<file path="config.mk">
export PLATFORM = asap7
export DESIGN_NAME = if_fetch_queue_flat
export DESIGN_NICKNAME = d
export VERILOG_FILES = /design/src/rtl/if_fetch_queue_pkg.sv /design/src/rtl/if_fetch_queue_if.sv /design/src/rtl/if_fetch_queue_fetch_fifo.sv /design/src/rtl/if_fetch_queue.sv /design/src/flat_wrapper.sv
export SDC_FILE = /design/constraint.sdc
export NUM_CORES = 1
export LEC_CHECK = 0
export ABC_CLOCK_PERIOD_IN_PS = 280
export BUFFER_PORTS_ARGS = -buffer_cell BUFx2_ASAP7_75t_R
export CORE_ASPECT_RATIO = 1.2
export CORE_UTILIZATION = 40
export CORNER = BC
export DETAILED_ROUTE_END_ITERATION = 10
export PLACE_DENSITY = 0.62
export SYNTH_ARGS = -nofsm -noshare
export SYNTH_HDL_FRONTEND = slang
export SYNTH_SLANG_ARGS = --single-unit
</file>
<file path="constraint.sdc">
# times in ps, capacitances in fF
create_clock -name clk -period 280 [get_ports clk]
set_input_delay 28 -clock clk [delete_from_list [all_inputs] [get_ports clk]]
set_output_delay 28 -clock clk [all_outputs]
set_load 0.5 [all_outputs]
</file>
<file path="src/rtl/if_fetch_queue_pkg.sv">
// Shared fetch-path definitions: bus widths and control polarities.
package if_fetch_queue_pkg;
    localparam int   INST_ADDR_W = 32;  // InstAddrBus
    localparam int   INST_W      = 32;  // InstBus
    localparam logic RST_ENABLE  = 1'b1;
    localparam logic CHIP_ENABLE = 1'b1;
    localparam logic FLUSH       = 1'b1;
    localparam logic NO_FLUSH    = 1'b0;
endpackage

</file>
<file path="src/rtl/if_fetch_queue_if.sv">
// PC-generator / ROM / ID-stage bundle around the fetch queue.
interface if_fetch_queue_if
    import if_fetch_queue_pkg::*;
#(
    parameter int AW    = INST_ADDR_W,
    parameter int DW    = INST_W,
    parameter int DEPTH = 4
);
    localparam int CW = $clog2(DEPTH) + 1;

    logic [AW-1:0] pc_i;
    logic          ce_i;
    logic [DW-1:0] inst_i;
    logic          flush_i;
    logic          stall_o;
    logic [AW-1:0] id_pc_o;
    logic [DW-1:0] id_inst_o;
    logic          id_valid_o;
    logic          id_ready_i;
    logic [CW-1:0] count_o;
    logic          ovf_o;

    modport slave (
        input  pc_i, ce_i, inst_i, flush_i, id_ready_i,
        output stall_o, id_pc_o, id_inst_o, id_valid_o, count_o, ovf_o
    );

    modport master (
        output pc_i, ce_i, inst_i, flush_i, id_ready_i,
        input  stall_o, id_pc_o, id_inst_o, id_valid_o, count_o, ovf_o
    );
endinterface

</file>
<file path="src/rtl/if_fetch_queue_fetch_fifo.sv">
// Generic DEPTH x W circular FIFO with explicit count; clear drops all entries.
module fetch_fifo
    import if_fetch_queue_pkg::*;
#(
    parameter int DEPTH = 4,
    parameter int W     = 64
) (
    input  logic                       clk,
    input  logic                       rst,
    input  logic                       i_push,
    input  logic                       i_pop,
    input  logic                       i_clear,
    input  logic [W-1:0]               i_wdata,
    output logic [W-1:0]               o_rdata,
    output logic [$clog2(DEPTH):0]     o_count,
    output logic                       o_full,
    output logic                       o_empty
);
    localparam int PW = $clog2(DEPTH);
    localparam int CW = PW + 1;

    logic [W-1:0]  r_mem [DEPTH];
    logic [PW-1:0] r_wr_ptr;
    logic [PW-1:0] r_rd_ptr;
    logic [CW-1:0] r_count;
    logic          w_wr_en;
    logic          w_rd_en;

    assign o_full  = (r_count == CW'(DEPTH));
    assign o_empty = (r_count == '0);

    // A push into a full FIFO only lands when the head leaves in the same cycle.
    assign w_wr_en = i_push & (~o_full | i_pop) & ~i_clear;
    assign w_rd_en = i_pop & ~o_empty & ~i_clear;

    always_ff @(posedge clk) begin
        if (rst == RST_ENABLE) begin
            r_wr_ptr <= '0;
            r_rd_ptr <= '0;
            r_count  <= '0;
        end else if (i_clear) begin
            r_rd_ptr <= r_wr_ptr;
            r_count  <= '0;
        end else begin
            if (w_wr_en) r_wr_ptr <= r_wr_ptr + PW'(1);
            if (w_rd_en) r_rd_ptr <= r_rd_ptr + PW'(1);
            r_count <= r_count + CW'(w_wr_en) - CW'(w_rd_en);
        end
    end

    always_ff @(posedge clk) begin
        if (w_wr_en) r_mem[r_wr_ptr] <= i_wdata;
    end

    assign o_rdata = o_empty ? '0 : r_mem[r_rd_ptr];
    assign o_count = r_count;
endmodule

</file>
<file path="src/rtl/if_fetch_queue.sv">
// Fetch buffer: pairs each issued PC with the ROM word of the next cycle and queues it for ID.
module if_fetch_queue
    import if_fetch_queue_pkg::*;
#(
    parameter int DEPTH = 4,
    parameter int AW    = INST_ADDR_W,
    parameter int DW    = INST_W
) (
    input  logic              clk,
    input  logic              rst,
    if_fetch_queue_if.slave   bus
);
    localparam int CW = $clog2(DEPTH) + 1;

    if (DEPTH < 2 || (DEPTH & (DEPTH - 1)) != 0) begin : g_depth_chk
        $error("DEPTH must be a power of two >= 2");
    end

    logic          r_pend_valid;
    logic [AW-1:0] r_pend_pc;
    logic          r_ovf;

    logic          w_flush;
    logic          w_issue;
    logic          w_push;
    logic          w_pop;
    logic          w_stall;
    logic          w_full;
    logic          w_empty;
    logic [CW-1:0] w_count;
    logic [AW+DW-1:0] w_rdata;

    assign w_flush = (bus.flush_i == FLUSH);

    // Credit-based: the in-flight fetch already owns a slot, so stall counts it.
    assign w_stall = (w_count + CW'(r_pend_valid)) >= CW'(DEPTH);
    assign w_issue = (bus.ce_i == CHIP_ENABLE) & ~w_stall & (bus.flush_i == NO_FLUSH);
    assign w_push  = r_pend_valid & ~w_flush;
    assign w_pop   = ~w_empty & bus.id_ready_i & ~w_flush;

    always_ff @(posedge clk) begin
        if (rst == RST_ENABLE) begin
            r_pend_valid <= 1'b0;
            r_ovf        <= 1'b0;
        end else begin
            r_pend_valid <= w_issue;
            if (w_push & w_full & ~w_pop) r_ovf <= 1'b1;
        end
    end

    always_ff @(posedge clk) begin
        if (w_issue) r_pend_pc <= bus.pc_i;
    end

    fetch_fifo #(
        .DEPTH (DEPTH),
        .W     (AW + DW)
    ) u_fifo (
        .clk     (clk),
        .rst     (rst),
        .i_push  (w_push),
        .i_pop   (w_pop),
        .i_clear (w_flush),
        .i_wdata ({r_pend_pc, bus.inst_i}),
        .o_rdata (w_rdata),
        .o_count (w_count),
        .o_full  (w_full),
        .o_empty (w_empty)
    );

    assign bus.stall_o    = w_stall;
    assign bus.id_valid_o = ~w_empty;
    assign bus.id_pc_o    = w_rdata[AW+DW-1:DW];
    assign bus.id_inst_o  = w_rdata[DW-1:0];
    assign bus.count_o    = w_count;
    assign bus.ovf_o      = r_ovf;
endmodule

</file>
<file path="src/flat_wrapper.sv">
// flat-port wrapper written by rule: the top's interface ports become plain ports
module if_fetch_queue_flat import if_fetch_queue_pkg::*;
#(
    parameter int DEPTH = 4,
    parameter int AW    = INST_ADDR_W,
    parameter int DW    = INST_W
)
  (clk, rst, bus_pc_i, bus_ce_i, bus_inst_i, bus_flush_i, bus_id_ready_i, bus_stall_o, bus_id_pc_o, bus_id_inst_o, bus_id_valid_o, bus_count_o, bus_ovf_o);
  if_fetch_queue_if #(.AW(AW), .DW(DW), .DEPTH(DEPTH)) bus_i ();
  input  logic clk;
  input  logic rst;
  input wire logic [$bits(bus_i.pc_i)-1:0] bus_pc_i;
  input wire logic [$bits(bus_i.ce_i)-1:0] bus_ce_i;
  input wire logic [$bits(bus_i.inst_i)-1:0] bus_inst_i;
  input wire logic [$bits(bus_i.flush_i)-1:0] bus_flush_i;
  input wire logic [$bits(bus_i.id_ready_i)-1:0] bus_id_ready_i;
  output wire logic [$bits(bus_i.stall_o)-1:0] bus_stall_o;
  output wire logic [$bits(bus_i.id_pc_o)-1:0] bus_id_pc_o;
  output wire logic [$bits(bus_i.id_inst_o)-1:0] bus_id_inst_o;
  output wire logic [$bits(bus_i.id_valid_o)-1:0] bus_id_valid_o;
  output wire logic [$bits(bus_i.count_o)-1:0] bus_count_o;
  output wire logic [$bits(bus_i.ovf_o)-1:0] bus_ovf_o;
  assign bus_i.pc_i = bus_pc_i;
  assign bus_i.ce_i = bus_ce_i;
  assign bus_i.inst_i = bus_inst_i;
  assign bus_i.flush_i = bus_flush_i;
  assign bus_i.id_ready_i = bus_id_ready_i;
  assign bus_stall_o = bus_i.stall_o;
  assign bus_id_pc_o = bus_i.id_pc_o;
  assign bus_id_inst_o = bus_i.id_inst_o;
  assign bus_id_valid_o = bus_i.id_valid_o;
  assign bus_count_o = bus_i.count_o;
  assign bus_ovf_o = bus_i.ovf_o;
  if_fetch_queue #(.DEPTH(DEPTH), .AW(AW), .DW(DW)) u_core (.clk(clk), .rst(rst), .bus(bus_i));
endmodule
</file>
==> results of run 1 <==
[worst min-delay path, cell delays in order]
cell and delay [ps]:
BUFx2 10, BUFx2 21, OR3x1 14, INVx1 5
[layout make-up]
cell class                 count  area, sq um  area share
timing repair buffer         387         30.8       0.134
sequential                   299         87.3       0.379
multi-input combinational    944         94.5       0.410
inverter                     141         6.18      0.0268
clock inverter                 8        0.933     0.00405
clock buffer                  21         5.60      0.0243
tap                          178         5.19      0.0225
[registers in the layout, indices dropped and copies added (netlist names), named ones only]
name	cells
u_core.u_fifo.r_mem	256
u_core.r_pend_pc	32
u_core.u_fifo.o_count	3
u_core.u_fifo.r_rd_ptr	2
u_core.u_fifo.r_wr_ptr	2
u_core.bus.ovf_o	1
u_core.r_pend_valid	1
[through the flow]
stage          power, mW  TNS (ps)  setup WS [ps]
3_5_place_dp        2.60         0           38.0
6_report            3.81     -18.3          -4.15
3_3_place_gp        2.60         0           39.3
5_1_grt             3.91     -15.2          -2.90
2_1_floorplan       2.52         0           59.1
4_1_cts             3.82         0           1.53
[cell usage in the layout (no fill, tap or decap), types with 68 or more instances in the layout]
| cell type | Yosys | routed |
|---|---|---|
| BUFx2 | 101 | 339 |
| DFFHQNx1 | 299 | 293 |
| NAND2x1 | 167 | 161 |
| INVx1 | 141 | 140 |
| OA211x2 | 133 | 133 |
| OA21x2 | 131 | 131 |
| AOI21x1 | 129 | 129 |
| AO21x1 | 129 | 129 |
| AND3x1 | 98 | 98 |
| AND2x2 | 68 | 68 |
[report_power, final]
| part | switching (mW) | internal, mW | total, mW |
|---|---|---|---|
| clock | 0.593 | 0.575 | 1.17 |
| sequential | 0.167 | 1.87 | 2.04 |
| combinational | 0.224 | 0.383 | 0.607 |
[kinds of logic after synthesis]
family	after synthesis	synth area share
buffers and inverters	271	0.0840
AO/OA/AOI/OAI	555	0.299
flip-flops	299	0.441
adder cells (fa/ha/maj)	1	0.00103
AND/OR/NAND/NOR	381	0.170
XOR/XNOR	7	0.00568
[Yosys cell counts, drive strengths merged]
cell | count | area (sq um)
OR4 | 1 | 0.102
AO32 | 1 | 0.117
FA | 1 | 0.204
NOR2 | 37 | 3.30
OAI21 | 32 | 3.73
DFFHQN | 299 | 87.2
NAND3 | 1 | 0.160
OR3 | 4 | 0.350
XNOR2 | 6 | 0.962
INV | 141 | 6.17
OA21 | 131 | 13.4
AOI21 | 129 | 15.0
BUF | 130 | 10.5
OA211 | 133 | 15.5
AO21 | 129 | 11.3
OR2 | 3 | 0.262
AND2 | 68 | 5.95
XOR2 | 1 | 0.160
NAND2 | 169 | 14.9
AND3 | 98 | 8.57
[final timing paths]
path	from	endpoint
max reg2reg	u_core.u_fifo.o_count[0]$_SDFF_PP0_	u_core.u_fifo.r_mem[1][18]$_DFFE_PP_
min	bus_flush_i	u_core.u_fifo.o_count[1]$_SDFF_PP0_
min reg2reg	u_core.u_fifo.r_mem[2][38]$_DFFE_PP_	u_core.u_fifo.r_mem[2][38]$_DFFE_PP_
max	register	bus_id_inst_o[6]
[what timing repair did]
item	CTS	global route
setup buffers	3	7
endpoints found under the hold margin	171	2
pin swaps	0	17
cloned	0	2
setup endpoints to repair	48	62
hold buffers	200	2
resized for setup	7	24
[layer usage]
layer	wire length (um)	vias to the layer above
M1	-	5624
M2	1810	7797
M3	2280	612
M4	334	83
M5	94	0
M6	0	0
M7	0	-
==> results.cfg, run 1 <==
[status]
status = complete, but fails checks
violations = setup timing

[cells_and_area]
final_area_sq_um = 230
nets = 1860
fill_cells = 2474
post_route_cells_drive_above_1_share = 0.431
n_antenna_cell = 0
fin_util = 0.474
instances_no_fill = 1978
area_growth_pct = 16.5

[cts]
worstSkewPairLatency_ps = 66
root_buffer = BUFx8
cts.sinks = 299
clockBufferDepth = 3
cts-buffers-inserted = 17
clk_pin_slew_ps = 14
cts_htree_levels = 1
cts_tree = done

[place]
port_buffers = 138
dp_cells = 1735
dp_hpwl_um = 2680
postPlaceCellArea_sq_um = 207
gp_congestion = 0.515

[worst_setup_path]
crit_buf_inv = 2
cp_cell_sequence = BUFx12f, OA211x2, OA21x2, BUFx2
cp_slowest_cell = DFFHQNx3
worst-path-stages = 4
crit_type = register to output pin
cp.arrival_ps = 256
required_ps = 252
path_max_fanout = 64
regToRegSetupSlack_ps = 36
worstRegToRegCells = 7
startpoint_type = register
cp_top_family = flip-flops
max_stage_delay_ps = 67
worstSetupEndpointType = output pin

[grt]
grt.total_usage = 0.0907
use_m2 = 0.212
busiest_layer = M2
first_global_vias = 13000
grt_util_m4 = 0.0176
grt_pass1_wl_um = 6950
grt.overflow.total = 0
m3_usage = 0.193
grt_max_degree = 70

[hold_path]
hold_depth = 4
hold_path.class = input pin to register

[drt]
drt-total-wl_um = 4520
firstDrtPassIters = 4
drt_iter0_drc = 278
viasPerCell = 7.14
drc = 0
via_count = 14100
ant_nets = 0
post_drt_wl_per_cell_um = 2.28

[floorplan]
die-height_um = 26.4
initial_core_util = 0.406
coreArea_sq_um = 487
die_x_um = 22.3
die_area_sq_um = 588
io-pin-count = 139
num_rows = 89

[timing]
setup_violations = 8
fin_skew_ps = 5.75
relSlewSlack = 0.634
post-route-min-period_ps = 284
holdWs_ps = 3.60
finalCritPeriodShare = 1.01
max_slew.worst_pin.slew_ps = 117
fin_ws_ps = -4.15
rsz0062_at_grt = true
final_max_slew_viol_count = 0
fmax_ghz = 3.52
hold_violations = 0

[power]
vdd_drop_max_mv = 6.28
powerDensity_nw_per_um2 = 16500
p_leak_nw = 162

[synthesis]
yosysWarnings = 1
synth_nets = 1584
ys_ff_latch = 299
seq_area_frac_synth = 0.441
syn_inst = 1514
synth.cell_area_sq_um = 198
avgSynthCellArea_sq_um = 0.131
ys_types = 26

[flow_run]
cap_viol_max_count = 0
Note: power is estimated with default switching activity, not from simulation.
==> run 2: changes to the inputs <==
--- a/config.mk
+++ b/config.mk
@@ -7,11 +7,14 @@
 export LEC_CHECK = 0
 export ABC_CLOCK_PERIOD_IN_PS = 280
 export BUFFER_PORTS_ARGS = -buffer_cell BUFx2_ASAP7_75t_R
-export CORE_ASPECT_RATIO = 1.2
+export CELL_PAD_IN_SITES_DETAIL_PLACEMENT = 2
+export CELL_PAD_IN_SITES_GLOBAL_PLACEMENT = 2
+export CORE_ASPECT_RATIO = 0.8
 export CORE_UTILIZATION = 40
 export CORNER = BC
 export DETAILED_ROUTE_END_ITERATION = 10
-export PLACE_DENSITY = 0.62
+export PLACE_DENSITY = 0.85
+export SETUP_SLACK_MARGIN = 2.0
 export SYNTH_ARGS = -nofsm -noshare
 export SYNTH_HDL_FRONTEND = slang
 export SYNTH_SLANG_ARGS = --single-unit
==> results.cfg, run 2 (synthesis results as in run 1) <==
[cells_and_area]
fill_cells = 3034
final_common_cell = BUFx2
post_route_cells_drive_above_1_share = 0.426
final_area_sq_um = 229
instances_no_fill = 1940
layout.area.seq_sq_um = 87.3
largest_register_ffs = 256
n_antenna_cell = 0
largest-register = u_core.u_fifo.r_mem
fin_util = 0.470
nets = 1854
area_growth_pct = 16.0
layout_common_cells = BUFx2, DFFHQNx1, NAND2x1, INVx1, OA211x2
multi_input_area_sq_um = 94.3

[floorplan]
initial_core_util = 0.405
num_rows = 73
io-pin-count = 139
die_x_um = 26.9
die-height_um = 21.9
die_area_sq_um = 588
coreArea_sq_um = 489

[drt]
wl_m2_um = 2140
via_count = 14900
firstDrtPassIters = 4
post_drt_wl_per_cell_um = 2.71
drt_iter0_drc = 307
drc = 0
viasPerCell = 7.67
wl_m4_um = 372
drt-total-wl_um = 5260
ant_nets = 0
dr_wl_m3_um = 2630

[timing]
fin_setup_tns_ps = 0
fin_ws_ps = 3.57
fmax_ghz = 3.62
post-route-min-period_ps = 276
max_slew.worst_pin.slew_ps = 119
rsz0062_at_grt = true
relSlewSlack = 0.629
final_max_slew_viol_count = 0
hold_violations = 0
fin_skew_ps = 4.99
finalCritPeriodShare = 0.987
setup_violations = 0
holdWs_ps = 1.01

[place]
port_buffers = 138
dp_slack_ps = 54.5
dp_hpwl_um = 2990
postPlaceCellArea_sq_um = 207
gp_congestion = 0.550
dp_cells = 1711

[grt]
grt.overflow.total = 0
grt_util_m4 = 0.0165
m3_usage = 0.227
grt.total_usage = 0.105
first_global_vias = 14500
use_m2 = 0.247
grt_max_degree = 69
busiest_layer = M2
grt_pass1_wl_um = 7980

[cts]
cts.sinks = 299
clockBufferDepth = 3
cts_htree_levels = 1
cts_tree = done
worstSkewPairLatency_ps = 65
clk_pin_slew_ps = 14
root_buffer = BUFx8
cts-buffers-inserted = 17

[power]
vdd_drop_max_mv = 5.42
powerDensity_nw_per_um2 = 17000
p_leak_nw = 162
total_power_mw = 3.91

[worst_setup_path]
required_ps = 252
path_max_fanout = 25
crit_type = register to output pin
cp.arrival_ps = 248
worstSetupEndpointType = output pin
startpoint_type = register

[status]
status = finished clean

[flow_run]
cap_viol_max_count = 0

[hold_path]
hold_path.class = input pin to register
run 2: cell count changes in the layout (fill, tap and decap cells not counted), sizes merged:
| cell | before | now |
|---|---|---|
| BUF | 408 | 407 |
| INV | 148 | 143 |
run 2: what timing repair did:
action / in CTS / in global routing
pin swaps: 0 / 7
setup buffers: 0 / 3
cloned: 0 / 2
endpoints found under the hold margin: 171 / 8
hold buffers: 188 / 7
setup endpoints to repair: 4 / 55
gates resized for setup: 3 / 16
run 2: per-layer routing:
metal / vias to the layer above / part of all wire
M7: - / 0
M6: 0 / 0
M5: 0 / 0.023
M4: 129 / 0.071
M3: 696 / 0.50
M2: 8452 / 0.41
M1: 5611 / -
run 2: report_power, final:
group	switching (mW)	internal, mW
logic	0.236	0.375
registers	0.169	1.87
clock network	0.584	0.677
total	0.989	2.92
run 2: worst paths after layout:
| path | from | endpoint | cells after the start | slack (ps) |
|---|---|---|---|---|
| max reg2reg | u_core.u_fifo.o_count[0]$_SDFF_PP0_ | u_core.u_fifo.r_mem[1][17]$_DFFE_PP_ | 5 | 50 |
| max | register | bus_id_pc_o[0] | 6 | 4 |
| min reg2reg | u_core.u_fifo.r_mem[2][52]$_DFFE_PP_ | u_core.u_fifo.r_mem[2][52]$_DFFE_PP_ | 1 | 36 |
| min | bus_inst_i[26] | u_core.u_fifo.r_mem[2][26]$_DFFE_PP_ | 4 | 1 |
run 2: layout make-up:
cell class                 count  share of cell area
clock buffer                  26              0.0293
clock inverter                 3             0.00203
inverter                     141              0.0269
multi-input combinational    944               0.411
sequential                   299               0.380
tap                          146              0.0186
timing repair buffer         381               0.132
run 2: critical path, stage by stage (launching register included):
cell and delay, ps:
DFFHQNx3 51, BUFx6f 20, BUFx16f 25, NAND2x1 13
OA211x2 20, OA21x2 17, BUFx2 14
==> run 3: changes to the inputs <==
--- a/config.mk
+++ b/config.mk
@@ -5,7 +5,7 @@
 export SDC_FILE = /design/constraint.sdc
 export NUM_CORES = 1
 export LEC_CHECK = 0
-export ABC_CLOCK_PERIOD_IN_PS = 280
+export ABC_CLOCK_PERIOD_IN_PS = 340
 export BUFFER_PORTS_ARGS = -buffer_cell BUFx2_ASAP7_75t_R
 export CELL_PAD_IN_SITES_DETAIL_PLACEMENT = 2
 export CELL_PAD_IN_SITES_GLOBAL_PLACEMENT = 2
@@ -13,6 +13,7 @@
 export CORE_UTILIZATION = 40
 export CORNER = BC
 export DETAILED_ROUTE_END_ITERATION = 10
+export MAX_ROUTING_LAYER = M5
 export PLACE_DENSITY = 0.85
 export SETUP_SLACK_MARGIN = 2.0
 export SYNTH_ARGS = -nofsm -noshare
==> constraint.sdc (replaced) <==
# times in ps, capacitances in fF
create_clock -name clk -period 340 [get_ports clk]
set_input_delay 34 -clock clk [delete_from_list [all_inputs] [get_ports clk]]
set_output_delay 34 -clock clk [all_outputs]
set_load 0.5 [all_outputs]
==> results.cfg, run 3 (synthesis results as in run 1) <==
[status]
status = complete, but fails checks
violations = setup timing

[timing]
final_max_slew_viol_count = 0
rsz0062_at_grt = false
relSlewSlack = 0.332
fmax_ghz = 2.92
max_slew.worst_pin.slew_ps = 214
fin_ws_ps = -2.20
finalCritPeriodShare = 1.01
setup_violations = 6
holdWs_ps = 4.51
fin_skew_ps = 6.28
hold_violations = 0
post-route-min-period_ps = 342

[worst_setup_path]
cp_cell_sequence = BUFx24, OA211x2, OA21x2, BUFx2
worstSetupEndpointType = output pin
startpoint_type = register
cp_slowest_cell = DFFHQNx3
cp.arrival_ps = 308
crit_buf_inv = 2
path_max_fanout = 99
cp_top_family = compound AO/OA/AOI/OAI gates
required_ps = 306
crit_type = register to output pin
max_stage_delay_ps = 59

[grt]
grt.overflow.total = 0
grt_pass1_wl_um = 7760
grt.total_usage = 0.133
grt_max_degree = 100
first_global_vias = 14200

[flow_run]
cap_viol_max_count = 0

[cells_and_area]
n_antenna_cell = 0
largest-register = u_core.u_fifo.r_mem
area_growth_pct = 12.5
post_route_cells_drive_above_1_share = 0.396
nets = 1775
largest_register_ffs = 256
instances_no_fill = 1860
final_common_cell = DFFHQNx1
layout_common_cells = DFFHQNx1, BUFx2, NAND2x1, INVx1, OA211x2

[drt]
viasPerCell = 7.76
drc = 0
drt-total-wl_um = 5090
post_drt_wl_per_cell_um = 2.73
via_count = 14400
ant_nets = 0
firstDrtPassIters = 4
drt_iter0_drc = 322

[cts]
cts_htree_levels = 1
cts.sinks = 299
clockBufferDepth = 3
cts-buffers-inserted = 17
cts_tree = done
worstSkewPairLatency_ps = 66
clk_pin_slew_ps = 16
cts_resized = 0
cts_setup_buffers = 0
root_buffer = BUFx8

[power]
powerDensity_nw_per_um2 = 14400
p_leak_nw = 155
vdd_drop_max_mv = 5.76

[floorplan]
die_area_sq_um = 588
io-pin-count = 139
die-height_um = 21.9
initial_core_util = 0.405
num_rows = 73
die_x_um = 26.9
coreArea_sq_um = 489

[place]
dp_slack_ps = 85.8
gp_congestion = 0.568
dp_cells = 1695
dp_hpwl_um = 2900
port_buffers = 138

[hold_path]
hold_path.class = input pin to register
## run 3: cell count changes in the layout (fill, tap and decap cells not counted), moves of 3 or more
cell and change:
BUFx12f -3, BUFx2 -58, BUFx3 -13, NAND2x1 +3
NAND2x2 -3
## run 3: worst paths after layout
kind                                         from                              endpoint  slack, ps  cells past startpoint
min reg2reg  u_core.u_fifo.r_mem[2][62]$_DFFE_PP_  u_core.u_fifo.r_mem[2][62]$_DFFE_PP_         36                      1
min                                  bus_pc_i[27]        u_core.r_pend_pc[27]$_DFFE_PP_          5                      4
max reg2reg   u_core.u_fifo.o_count[1]$_SDFF_PP0_  u_core.u_fifo.r_mem[0][20]$_DFFE_PP_         87                      5
max                                      register                       bus_id_pc_o[23]         -2                      4
## run 3: worst register-to-register path, stage by stage, from the launching register on
cell and delay [ps]:
DFFHQNx1 61, NAND2x1 31, OA211x2 65, BUFx6f 40, NOR2x1 33, AO21x1 18
## run 3: cell type report
type                       count  area [sq um]
clock inverter                 1         0.350
multi-input combinational    944          94.1
clock buffer                  27          6.93
fill                        3009           266
sequential                   299          87.2
tap                          146          4.26
inverter                     141          6.18
timing repair buffer         302          23.5
## run 3: layer usage
layer / wire (um) / vias to the layer above / GRT usage
M7: 0 / - / -
M6: 0 / 0 / -
M5: 118 / 0 / 0.0151
M4: 284 / 126 / 0.0164
M3: 2560 / 582 / 0.221
M2: 2130 / 8271 / 0.241
M1: - / 5452 / -
## run 3: where the power goes
part | internal [mW] | total (mW) | switching (mW)
Clock | 0.571 | 1.05 | 0.480
Combinational | 0.284 | 0.471 | 0.187
Sequential | 1.54 | 1.68 | 0.139
## run 3: per-stage QoR
stage                     power (mW)  utilization  area, sq um  setup TNS [ps]
final                           3.20        0.455          223           -8.77
after detailed placement        2.15        0.420          205               0
after global placement          2.14        0.420          205               0
after floorplan                 2.08            -          198               0
after global routing            3.27        0.455          223               0
after CTS                       3.21        0.455          222               0
## run 3: timing repair
action | in CTS | in global routing
setup endpoints to repair | 0 | 0
hold endpoints to repair | 169 | 1
hold buffers | 136 | 1
